## src/rtl/pjt_pkg.sv

```systemverilog
// Shared types and helpers for the parallel fork/join tracker.
// Join policy codes, FSM state encoding and a small population-count helper.
package pjt_pkg;

    typedef enum logic [1:0] {
        JOIN_ALL  = 2'd0,
        JOIN_ANY  = 2'd1,
        JOIN_NONE = 2'd2
    } join_mode_e;

    typedef enum logic [1:0] {
        IDLE  = 2'd0,
        RUN   = 2'd1,
        DRAIN = 2'd2
    } state_e;

    localparam int MAX_BR = 4;

    function automatic logic [2:0] popcount4(input logic [3:0] v);
        popcount4 = {2'b00, v[0]} + {2'b00, v[1]} + {2'b00, v[2]} + {2'b00, v[3]};
    endfunction

endpackage

```

## src/rtl/branch_timer.sv

```systemverilog
// Per-branch countdown: loaded with its duration at launch, active while non-zero,
// done pulse in the final active cycle. clear kills the count immediately.
module branch_timer #(
    parameter int CNT_W = 8
) (
    input  logic             clk,
    input  logic             rst_n,
    input  logic             load,
    input  logic             clear,
    input  logic [CNT_W-1:0] dur,
    output logic             active,
    output logic             done
);

    localparam logic [CNT_W-1:0] ONE  = CNT_W'(1'b1);
    localparam logic [CNT_W-1:0] ZERO = {CNT_W{1'b0}};

    logic [CNT_W-1:0] cnt_r;

    // countdown register, saturating at zero
    always_ff @(posedge clk) begin
        if (!rst_n) begin
            cnt_r <= ZERO;
        end else if (clear) begin
            cnt_r <= ZERO;
        end else if (load) begin
            cnt_r <= dur;
        end else if (cnt_r != ZERO) begin
            cnt_r <= cnt_r - ONE;
        end else begin
            cnt_r <= cnt_r;
        end
    end

    assign active = (cnt_r != ZERO);
    assign done   = (cnt_r == ONE);

endmodule

```

## src/rtl/parallel_join_tracker.sv

```systemverilog
// Fork/join tracker: launches NUM_BR timed branches together and signals when the
// selected join policy is satisfied, then drains until every branch has finished.
module parallel_join_tracker
    import pjt_pkg::*;
#(
    parameter int NUM_BR = 2,
    parameter int CNT_W  = 8
) (
    input  logic                      clk,
    input  logic                      rst_n,
    input  logic                      start_valid,
    output logic                      start_ready,
    input  logic [1:0]                join_mode,
    input  logic [NUM_BR*CNT_W-1:0]   dur,
    input  logic                      abort,
    output logic [NUM_BR-1:0]         br_active,
    output logic [NUM_BR-1:0]         br_done,
    output logic                      join_done,
    output logic [$clog2(NUM_BR+1)-1:0] completed_cnt,
    output logic                      busy
);

    localparam int CW = $clog2(NUM_BR + 1);

    state_e            state_r, state_s;
    logic [1:0]        mode_r;
    logic              first_r;
    logic              all_zero_r;
    logic [CW-1:0]     comp_r;
    logic              launch_s;
    logic              join_s;
    logic [NUM_BR-1:0] zero_s;
    logic [NUM_BR-1:0] left_s;
    logic [3:0]        done_pad_s;
    logic [3:0]        zero_pad_s;

    assign launch_s   = start_valid && (state_r == IDLE) && !abort;
    assign done_pad_s = 4'(br_done);
    assign zero_pad_s = 4'(zero_s);
    assign left_s     = br_active & ~br_done;

    genvar gi;
    generate
        for (gi = 0; gi < NUM_BR; gi++) begin : g_br
            assign zero_s[gi] = (dur[gi*CNT_W +: CNT_W] == {CNT_W{1'b0}});

            branch_timer #(.CNT_W(CNT_W)) u_timer (
                .clk    (clk),
                .rst_n  (rst_n),
                .load   (launch_s),
                .clear  (abort),
                .dur    (dur[gi*CNT_W +: CNT_W]),
                .active (br_active[gi]),
                .done   (br_done[gi])
            );
        end
    endgenerate

    // join condition; the reserved mode code falls into the JOIN_ALL default
    always_comb begin
        join_s = 1'b0;
        if (state_r == RUN) begin
            if (first_r && ((mode_r == JOIN_NONE) || all_zero_r)) begin
                join_s = 1'b1;
            end else begin
                case (mode_r)
                    JOIN_NONE: join_s = 1'b0;
                    JOIN_ANY:  join_s = |br_done;
                    default:   join_s = (|br_done) && (br_done == br_active);
                endcase
            end
        end else begin
            join_s = 1'b0;
        end
    end

    // next-state logic
    always_comb begin
        state_s = state_r;
        case (state_r)
            IDLE: begin
                if (launch_s) state_s = RUN;
                else          state_s = IDLE;
            end
            RUN: begin
                if (abort)               state_s = IDLE;
                else if (!join_s)        state_s = RUN;
                else if (left_s != '0)   state_s = DRAIN;
                else                     state_s = IDLE;
            end
            DRAIN: begin
                if (abort || (left_s == '0)) state_s = IDLE;
                else                         state_s = DRAIN;
            end
            default: state_s = IDLE;
        endcase
    end

    // state register and per-launch context
    always_ff @(posedge clk) begin
        if (!rst_n) begin
            state_r    <= IDLE;
            mode_r     <= 2'b00;
            first_r    <= 1'b0;
            all_zero_r <= 1'b0;
        end else begin
            state_r <= state_s;
            first_r <= launch_s;
            if (launch_s) begin
                mode_r     <= join_mode;
                all_zero_r <= &zero_s;
            end else begin
                mode_r     <= mode_r;
                all_zero_r <= all_zero_r;
            end
        end
    end

    // zero-duration branches count as complete straight from launch
    always_ff @(posedge clk) begin
        if (!rst_n) begin
            comp_r <= {CW{1'b0}};
        end else if (launch_s) begin
            comp_r <= CW'(popcount4(zero_pad_s));
        end else if (abort) begin
            comp_r <= comp_r;
        end else begin
            comp_r <= comp_r + CW'(popcount4(done_pad_s));
        end
    end

    assign start_ready   = (state_r == IDLE);
    assign busy          = (state_r != IDLE);
    assign join_done     = join_s;
    assign completed_cnt = comp_r;

endmodule

```

## config.mk

```make
export PLATFORM = asap7
export DESIGN_NAME = parallel_join_tracker
export DESIGN_NICKNAME = d
export VERILOG_FILES = /design/src/rtl/pjt_pkg.sv /design/src/rtl/branch_timer.sv /design/src/rtl/parallel_join_tracker.sv
export SDC_FILE = /design/constraint.sdc
export NUM_CORES = 1
export LEC_CHECK = 0
export ABC_CLOCK_PERIOD_IN_PS = 400
export BUFFER_PORTS_ARGS = -buffer_cell BUFx4_ASAP7_75t_R
export CAP_MARGIN = 30
export CORE_MARGIN = 1
export CORE_UTILIZATION = 50
export CORNER = BC
export CTS_CLUSTER_DIAMETER = 30
export DETAILED_ROUTE_END_ITERATION = 8
export PLACE_DENSITY = 0.74
export SYNTH_ARGS = -nofsm -noshare
export SYNTH_HDL_FRONTEND = slang
export SYNTH_SLANG_ARGS = --single-unit
```

## constraint.sdc

```tcl
# times in ps, capacitances in fF
create_clock -name clk -period 400 [get_ports clk]
set_input_delay 80 -clock clk [delete_from_list [all_inputs] [get_ports clk]]
set_output_delay 80 -clock clk [all_outputs]
set_load 5 [all_outputs]
```

Word level (Yosys, flattened, before mapping)
Index checks and enable logic that the tools add are counted.

cells by class
  muxes and demuxes = 15
  $add $sub $neg = 5
  equal/unequal tests = 8
  bitwise operators = 3
  reductions and logical operators = 20

operators by type and width
  operator                                               count
  2-to-1 mux 8 bit                                       4
  equality test 8 x 1 -> 1 bit, second input constant    2
  zero test 8 bit                                        2
  nonzero test 8 bit                                     2
  subtractor 8 x 1 -> 8 bit, second input constant       2
  2-to-1 mux 2 bit                                       6
  nonzero test 2 bit                                     4
  case mux 2 bit (3 select lines)                        1
  adder 1 x 1 -> 2 bit                                   2
  equality test 2 x 1 -> 1 bit, second input constant    2
  equality test 2 bit, second input constant             2
  logical AND 1 bit                                      4
  zero test 2 bit                                        2
  OR reduction 2 bit                                     2
  2-to-1 mux 1 bit                                       3
  adder 2 bit                                            1
  bitwise AND 2 bit                                      1
  equality test 2 bit                                    1
  logical OR 1 bit                                       2
  inequality test 2 x 1 -> 1 bit, second input constant  1
  NOT 2 bit                                              1
  case mux 1 bit (2 select lines)                        1
  AND reduction 2 bit                                    1
  zero test 1 bit                                        1
  NOT 1 bit                                              1

word-level totals
  word-level logic and storage cells = 58
  bits of input ports = 22
  register bits after elaboration = 24
  output and inout bits = 9

Logic depth before layout (Yosys ltp)
Gate-level depths: netlist (run 1).

  depth after elaboration = 9
  gate-level depth with buffers = 7
  gate-level depth less buffers = 7

Modules after synthesis
A second synthesis (run 1) with hierarchy kept.

second synthesis, totals
  cells, all modules = 169
  area total of the unflattened synthesis = 21.943 um^2

modules (own cells, without submodules)
  module                 times used  cells each  sequential area each (um^2)  area an instance (um^2)
  branch_timer           2           52          2.333                        7.115
  parallel_join_tracker  1           65          2.333                        7.713

Worst setup path after synthesis (run 1)
OpenSTA, ideal clock, no wires.

  path type = reg2out
  from = register g_br[1].u_timer.cnt_r[3]
  to = output port join_done
  required time = 320.0 ps
  cell stages (with the launch flop) = 6
  setup slack = 146.6 ps
  data arrival time = 173.4 ps
  cell sequence = DFFHQNx1 -> AND5x2 -> AND5x1 -> OA22x2 -> AO21x1 -> AND2x2

between the ends
  word-level cells in the longest chain between the ends = 6

ends and longest elaborated chain
  item                                                                       line                                                      text
  start: declaration                                                         branch_timer.sv:18                                        logic [CNT_W-1:0] cnt_r;
  start signal: assignment                                                   branch_timer.sv:27                                        cnt_r <= dur;
  start signal: assignment                                                   branch_timer.sv:29                                        cnt_r <= cnt_r - ONE;
  start signal: assignment                                                   branch_timer.sv:31                                        cnt_r <= cnt_r;
  equality test 8 x 1 -> 1 bit / nonzero test 8 bit (equally long branches)  branch_timer.sv:36, branch_timer.sv:35
  equality test 2 bit / OR reduction 2 bit (equally long branches)           parallel_join_tracker.sv:69, parallel_join_tracker.sv:68
  logical AND 1 bit                                                          parallel_join_tracker.sv:69                               default: join_s = (|br_done) && (br_done == br_active);
  case mux 1 bit (2 select lines) (*)                                        parallel_join_tracker.sv:66                               case (mode_r)
  2-to-1 mux 1 bit (*)                                                       parallel_join_tracker.sv:63                               if (first_r && ((mode_r == JOIN_NONE) || all_zero_r)) begin
  2-to-1 mux 1 bit (*)                                                       parallel_join_tracker.sv:62                               if (state_r == RUN) begin
  end: declaration                                                           parallel_join_tracker.sv:18                               output logic join_done,

Mark *: on every way between the ends. The rest lies on a longest branch, timed or not.

Worst setup path after layout (run 1)
Same ends and word-level chain as after synthesis.

==> results of run 1 <==
==> layout make-up <==
cell class	instances	area [µm²]	share of cell area
timing repair buffer	30	3.06	0.124
clock buffer	4	0.335	0.0135
sequential	24	7.00	0.283
tap	46	1.34	0.0542
multi-input combinational	115	12.3	0.498
inverter	16	0.700	0.0283
==> cell families (layout without fill, tap and decap cells) <==
kind of cell | count (synthesis) | in the layout
simple gates | 64 | 64
compound gates | 45 | 45
buf+inv | 27 | 50
flops | 24 | 24
xor+xnor | 5 | 5
fa+ha+maj | 1 | 1
==> power by group <==
group	leakage [nW]	switching, mW	internal, mW
clock network	0.217	0.0289	0.0163
registers	3.92	0.00812	0.0993
logic	12.1	0.0467	0.0554
==> per-stage QoR <==
step	util	hold WS, ps	total power [mW]	cells
global route	0.620	50.2	0.262	235
detailed placement	0.612	47.8	0.213	231
global placement	0.612	47.5	0.212	231
finish	0.620	48.5	0.255	235
floorplan	-	46.2	0.195	166
CTS	0.620	48.9	0.256	235
==> worst register-to-register path, delay by kind of cell (launching register included) <==
kind            cells  stage delay, ps
compound gates      2              62
buf+inv             1               6
flops               1              58
simple gates        2              88
==> layer usage <==
layer,global-route usage,part of all wire
M2,0.171,0.39
M3,0.148,0.48
M4,0.0204,0.076
M5,0.0302,0.051
M6,0,0
M7,0,0
==> sequential cells by signal, summed over array words and instances, names as in the netlist <==
| signal | count |
|---|---|
| g_br.u_timer.cnt_r | 16 |
| completed_cnt | 2 |
| all_zero_r | 1 |
| mode_r | 2 |
| state_r | 2 |
| first_r | 1 |
==> cell usage in the layout (no fill, tap or decap), drive strengths merged, types with 2 or more instances in the layout <==
master   n
AND4     4
OA211   15
NAND2    8
DFFHQN  24
XOR2     2
OA21     8
OR3      7
NAND3    2
AO22     2
AND2    12
BUF     34
INV     16
NOR2     5
AO21    10
OR2      2
OAI21    7
AND3    15
OR5      2
OR4      2
AND5     5
XNOR2    3
==> worst max-delay path by stage <==
stage	from	endpoint	slack (ps)	cells past startpoint
2_1_floorplan	g_br[1].u_timer.cnt_r[3]	join_done	147	5
4_1_cts	g_br[1].u_timer.cnt_r[3]	join_done	82	6
3_5_place_dp	g_br[1].u_timer.cnt_r[3]	join_done	127	6
6_report	g_br[1].u_timer.cnt_r[3]	join_done	82	6
3_3_place_gp	g_br[1].u_timer.cnt_r[3]	join_done	130	6
5_1_grt	g_br[1].u_timer.cnt_r[3]	join_done	76	6
==> results_dict.tcl, run 1 <==
set metrics [dict create \
    cts_tree "done" \
    cts_buffers 3 \
    grt_overflow_total 0 \
    cp_num_buf_inv 1 \
    synth_common_cells "24 x DFFHQNx1, 16 x INVx1, 15 x AND3x1, 15 x OA211x2, 12 x AND2x2" \
    fmax_ghz 3.15 \
    synthTopCellsByArea "DFFHQNx1 34%, OA211x2 8.4%, AND3x1 6.3%, AND2x2 5.0%, AO21x1 4.2%" \
    slew_viol_final 0 \
    routabilityCongestion 0.505 \
    cts_max_path_buffers 2 \
    first_pass_iters 4 \
    vias_per_cell 6.73 \
    core_area_um2 39.9 \
    ys_ff_latch 24 \
    layout.nets 213 \
    synth_cells 166 \
    synth_xor_area_frac 0.0384 \
    cts_resized 0 \
    layout-drive-gt1-share 0.429 \
    path_cells "AND5x2 > AND5x1 > OA22x2 > AO21x1 > AND2x2 > BUFx4" \
    root_buffer "BUFx2" \
    synth-compound-area-share 0.235 \
    setup_slack_ps 82.1 \
    nFillCells 229 \
    drt_wl_total_um 408 \
    vias 1581 \
    htreeDepth 1 \
    min_from "all_zero_r" \
    outcome "finished, final reports clean" \
    drtIter0Drc 42 \
    worstPathRequired_ps 320 \
    synth_nets 189 \
    maxCapViolCount 0 \
    worstHoldPathCells 2 \
    area_growth_pct 18.6 \
    cp-end-kind "output port" \
    routed-wl-m4_um 31 \
    period_needed_ps 318 \
    synthAdderAreaFrac 0.00978 \
    numPortBuffers 30 \
    async_flop_share 0 \
    rsz0062_at_grt "no" \
    synth_top_cell_area_share 0.335 \
    worstSetupPathType "reg -> out" \
    dieWidth_um 8.46 \
    yosysMostFrequentCell "DFFHQNx1" \
    min_period_over_period 0.795 \
    hold_end "all_zero_r" \
    crit_fanout 7 \
    fin_skew_ps 2.90 \
    start_util 0.523 \
    worst_pin_slew_ps 79.5 \
    leakagePower_nw 16.2 \
    clock_latency_ps 37 \
    placed_area_um2 24.4 \
    grt_max_degree 21 \
    synth-main-ff-cell "DFFHQNx1" \
    dieArea_um2 71.6 \
    crit_arrival_ps 238 \
    grt_usage 0.0756 \
    grt_pass1_vias 1575 \
    reg2reg_depth 5 \
    critPathMaxStageDelay_ps 60 \
    design_area_um2 24.8 \
    synth_area_per_cell_um2 0.126 \
    yosysWarnings 1 \
    synth_simple_gate_area_frac 0.307 \
    setup_violations 0 \
    drc_errors 0 \
    fin_tns_setup_ps 0 \
    cts_sinks 24 \
    place_worst_setup_slack_ps 127 \
    antenna_left 0 \
    fp-row-count 23 \
    clk_pin_slew_ps 31 \
    syn_area_um2 20.9 \
    startpoint_type "flip-flop" \
    irDropWorstVdd_uv 3270 \
    cp_slowest_cell "DFFHQNx1" \
    wl_m2_um 160 \
    dp_hpwl_um 321 \
    grt_pass1_wl_um 668 \
    critical_path.top_delay_family "simple AND/OR/NAND/NOR gates" \
    slew_headroom 0.752 \
    hold_violations 0 \
    boundaryPins 31 \
    synth.yosys.seq_area_share 0.335 \
    worstHoldPathType "reg -> reg" \
    die_h_um 8.46 \
    synth_cell_types 28 \
    wl_m3_um 194 \
    cts_setup_buffers 0 \
    synth_top_area_cell "DFFHQNx1" \
    reg2reg_slack_ps 178 \
    reg2reg_to "g_br[0].u_timer.cnt_r[5]" \
    diodes 0 \
    p_per_area_mw_per_mm2 10300 \
    routedWlPerCell_um 1.74 \
    ctsHoldBuffers 0 \
    synth_comb_area_leader "simple AND/OR/NAND/NOR gates" \
    reg2reg_from "state_r[1]" \
]
No activity file was read; power rests on OpenSTA's default activity.
==> inputs of run 2 (changes only) <==
Settings changed: ABC_CLOCK_PERIOD_IN_PS 400 to 270, PLACE_DENSITY 0.74 to 0.77.
Clock period 400 ps to 270 ps, I/O delays scaled along.
==> run 2 against run 1 <==
Effect of this change:
- wire length grew 7.8%
- flip-flop and latch count is the same
- largest cell class unchanged
- total power grew 55%
- via count grew 4.9%
- global-route usage grew 0.72 points
- core utilization grew 4.9 points
- hold slack lost 18 ps
- critical path type unchanged
==> results_dict.tcl, run 2 (synthesis gave the netlist of run 1 again) <==
set metrics [dict create \
    ctsHoldBuffers 0 \
    slew_viol_final 0 \
    numPortBuffers 30 \
    startpoint_type "flip-flop" \
    clk_pin_slew_ps 31 \
    grt_pass1_vias 1627 \
    leakagePower_nw 18.8 \
    worstPathRequired_ps 216 \
    final_util 0.669 \
    p_comb_frac 0.434 \
    fp-row-count 23 \
    outcome "finished, final reports clean" \
    final_cell_mix "29 x BUFx4, 21 x DFFHQNx1, 19 x BUFx3" \
    min_period_over_period 0.985 \
    htreeDepth 1 \
    drc_errors 0 \
    period_needed_ps 266 \
    worstSetupPathType "reg -> out" \
    drt_wl_total_um 440 \
    crit_fanout 6 \
    cts_tree "done" \
    grt_usage 0.0827 \
    dieArea_um2 71.6 \
    dp_hpwl_um 328 \
    diodes 0 \
    layout.nets 232 \
    routedWlPerCell_um 1.73 \
    rsz0062_at_grt "yes" \
    die_h_um 8.46 \
    p_seq_frac 0.398 \
    hold_violations 0 \
    p_per_area_mw_per_mm2 14800 \
    worstHoldPathType "in -> reg" \
    slew_headroom 0.812 \
    boundaryPins 31 \
    cts_sinks 24 \
    vias_per_cell 6.53 \
    crit_arrival_ps 212 \
    grt_overflow_total 0 \
    finalPower_uw 396 \
    nFillCells 218 \
    cts_max_path_buffers 2 \
    top_register "g_br.u_timer.cnt_r" \
    setup_violations 0 \
    start_util 0.523 \
    root_buffer "BUFx2" \
    clkPwrFrac 0.168 \
    vias 1658 \
    maxCapViolCount 0 \
    worst_pin_slew_ps 60.1 \
    drtIter0Drc 14 \
    fin_skew_ps 3.44 \
    area_growth_pct 27.9 \
    fin_tns_setup_ps 0 \
    routabilityCongestion 0.490 \
    grt_pass1_wl_um 725 \
    cp-end-kind "output port" \
    layout-drive-gt1-share 0.505 \
    largest_register_ffs 16 \
    core_area_um2 39.9 \
    grt_max_degree 21 \
    clock_latency_ps 37 \
    irDropWorstVdd_uv 5140 \
    fmax_ghz 3.76 \
    dieWidth_um 8.46 \
    cts_buffers 3 \
    final_common_cell "BUFx4" \
    antenna_left 0 \
    p_switching_uw 129 \
    first_pass_iters 2 \
    p_sw_frac 0.326 \
    p_int_uw 267 \
]
[run 2: changes by cell type in the layout (fill, tap and decap cells not counted)]
cell,previous run,this run
BUFx3,0,19
DFFHQNx1,24,21
DFFHQNx2,0,3
AND3x1,15,14
AND3x2,0,1
AND5x1,3,2
AND5x2,2,3
BUFx4,30,29
BUFx6f,0,1
[run 2: power groups by stage]
stage          Combinational, mW  Sequential (mW)  Clock (mW)
5_1_grt                    0.178            0.158      0.0712
3_5_place_dp               0.153            0.163           0
4_1_cts                    0.165            0.158      0.0671
2_1_floorplan              0.125            0.163           0
6_report                   0.172            0.158      0.0667
3_3_place_gp               0.152            0.163           0
[run 2: final cells by class]
cell class	count	area, µm²	area share
clock buffers	4	0.335	0.0126
well taps	46	1.34	0.0502
inverters	16	0.700	0.0262
multi-input cells	115	12.5	0.469
flip-flops and latches	24	7.04	0.264
repair buffers	49	4.77	0.179
[run 2: repair_timing]
action | 4_1_cts | 5_1_grt
setup buffers | 10 | 6
setup endpoints to repair | 1 | 1
hold endpoints to repair | 0 | 0
pin swaps | 1 | 8
resized for setup | 5 | 2
[run 2: worst max-delay path, stage by stage, from the launching register on]
cell	delay [ps]
DFFHQNx2	52
AND3x1	26
AND5x2	32
OA22x2	19
AO21x1	16
AND2x2	16
BUFx6f	13
[run 2: through the flow]
step	hold WS, ps	std cells	worst slack [ps]	instance area (µm²)
after global placement	47.7	234	31.1	24.7
after CTS	31.1	248	0.942	26.1
after global routing	30.0	254	-1.23	26.7
final	30.8	254	4.13	26.7
after detailed placement	47.6	234	28.7	24.7
after floorplan	46.2	166	42.6	20.9
[run 2: final timing paths]
check	start	end	slack [ps]	cells past startpoint
hold reg to reg	all_zero_r	all_zero_r	49	2
setup reg to reg	state_r[1]	g_br[0].u_timer.cnt_r[5]	58	5
hold / removal	start_valid	first_r	31	2
setup / recovery	g_br[0].u_timer.cnt_r[1]	join_done	4	6
[run 2: layer usage]
layer	vias to the layer above	track usage	wire [µm]
M2	861	0.175	159
M4	24	0.0294	42
M1	674	-	-
M5	0	0.0258	17
M3	99	0.172	220
M6	0	0	0
M7	-	0	0
==> inputs of run 3 (changes only) <==
Settings changed: CORE_ASPECT_RATIO set to 1.2.
==> run 3 against run 2 <==
Effect of this change:
- via count grew 1.9%
- hold slack improved by 1.9 ps
- cell count shrank 0.79%
- worst setup slack got worse by 1.3 ps
- maximum frequency decreased by 0.49%
- global-route usage down 0.48 points
- non-clock buffer count shrank 6
- register-to-register slack barely moved
- highest routed layer unchanged
==> results_dict.tcl, run 3 (synthesis gave the netlist of run 1 again) <==
set metrics [dict create \
    cts_sinks 24 \
    wl_m3_um 220 \
    setup_slack_ps 2.82 \
    layout.nets 226 \
    largest_register_ffs 16 \
    cp_num_buf_inv 1 \
    cts_tree "done" \
    grt_max_degree 21 \
    antenna_left 0 \
    dieWidth_um 7.90 \
    final_util 0.668 \
    min_period_over_period 0.990 \
    drtIter0Drc 16 \
    routabilityCongestion 0.506 \
    vias_per_cell 6.71 \
    grt_pass1_wl_um 687 \
    die_h_um 9.08 \
    core_area_um2 39.4 \
    placed_area_um2 24.8 \
    final_common_cell "BUFx4" \
    drt_wl_total_um 436 \
    cts_max_path_buffers 2 \
    p_sw_frac 0.327 \
    crit_fanout 4 \
    irDropWorstVdd_uv 5470 \
    numPortBuffers 30 \
    cp-end-kind "output port" \
    slew_viol_final 0 \
    root_buffer "BUFx2" \
    leakagePower_nw 18.1 \
    period_needed_ps 267 \
    worstHoldPathType "in -> reg" \
    worst_pin_slew_ps 60.9 \
    clock_latency_ps 37 \
    fp-row-count 25 \
    fmax_ghz 3.74 \
    grt_pass1_vias 1586 \
    path_cells "AND4x2 > AND5x2 > OA22x2 > AO21x1 > AND2x2 > BUFx6f" \
    routedWlPerCell_um 1.73 \
    rsz0062_at_grt "yes" \
    ctsHoldBuffers 0 \
    clk_pin_slew_ps 31 \
    dp_hpwl_um 334 \
    finalPower_uw 391 \
    worstSetupPathType "reg -> out" \
    crit_arrival_ps 213 \
    vias 1690 \
    worstPathRequired_ps 216 \
    diodes 0 \
    wl_m2_um 150 \
    slew_headroom 0.810 \
    place_worst_setup_slack_ps 28.2 \
    critical_path.top_delay_family "simple AND/OR/NAND/NOR gates" \
    p_per_area_mw_per_mm2 14900 \
    maxCapViolCount 0 \
    fin_skew_ps 3.09 \
    top_register "g_br.u_timer.cnt_r" \
    critPathMaxStageDelay_ps 47 \
    final_cell_mix "29 x BUFx4, 20 x DFFHQNx1, 16 x INVx1" \
    layout-drive-gt1-share 0.495 \
    p_switching_uw 128 \
    area_growth_pct 26.0 \
    p_seq_frac 0.404 \
    drc_errors 0 \
    cp_slowest_cell "DFFHQNx1" \
    design_area_um2 26.3 \
    clkPwrFrac 0.171 \
    setup_violations 0 \
    htreeDepth 1 \
    hold_violations 0 \
    start_util 0.530 \
    p_int_uw 263 \
    first_pass_iters 2 \
    grt_overflow_total 0 \
    outcome "finished, final reports clean" \
    p_comb_frac 0.425 \
    grt_usage 0.0780 \
    cts_buffers 3 \
    routed-wl-m4_um 43 \
    boundaryPins 31 \
    startpoint_type "flip-flop" \
    dieArea_um2 71.7 \
]
-- run 3: path summary, 6_finish.rpt --
path | start | endpoint | slack (ps) | cells after the start
max reg2reg | state_r[1] | g_br[0].u_timer.cnt_r[5] | 60 | 5
min | start_valid | first_r | 33 | 2
min reg2reg | all_zero_r | all_zero_r | 49 | 2
max | g_br[0].u_timer.cnt_r[6] | join_done | 3 | 6
-- run 3: stage by stage --
stage | TNS (ps) | hold WS (ps) | instances
2_1_floorplan | 0 | 46.2 | 166
3_3_place_gp | 0 | 47.7 | 238
3_5_place_dp | 0 | 47.3 | 238
4_1_cts | 0 | 31.3 | 249
5_1_grt | -2.20 | 31.3 | 252
6_report | 0 | 32.7 | 252
-- run 3: repair_timing --
| action | in CTS | in global routing |
|---|---|---|
| cloned | 0 | 0 |
| resized for setup | 6 | 2 |
| setup buffers | 7 | 3 |
| pin swaps | 6 | 2 |
| endpoints found under the hold margin | 0 | 0 |
| endpoints found under the setup margin | 1 | 1 |
-- run 3: routing by layer --
layer | vias to the layer above | GRT usage | part of all wire
M2 | 896 | 0.157 | 0.34
M5 | 0 | 0.0288 | 0.050
M4 | 23 | 0.0252 | 0.099
M6 | 0 | 0 | 0
M3 | 109 | 0.166 | 0.50
M7 | - | 0 | 0
M1 | 662 | - | -
-- run 3: cell type report --
class / instances / area, µm²
Clock buffer: 4 / 0.335
Fill cell: 207 / 13.1
Tap cell: 50 / 1.46
Multi-Input combinational cell: 115 / 12.5
Inverter: 16 / 0.700
Sequential cell: 24 / 7.06
Timing Repair Buffer: 43 / 4.24
-- run 3: power groups by stage --
stage,clock (mW),sequential (mW),combinational (mW)
6_report,0.0667,0.158,0.166
2_1_floorplan,0,0.163,0.125
5_1_grt,0.0698,0.159,0.171
3_5_place_dp,0,0.164,0.153
4_1_cts,0.0668,0.158,0.161
3_3_place_gp,0,0.163,0.152
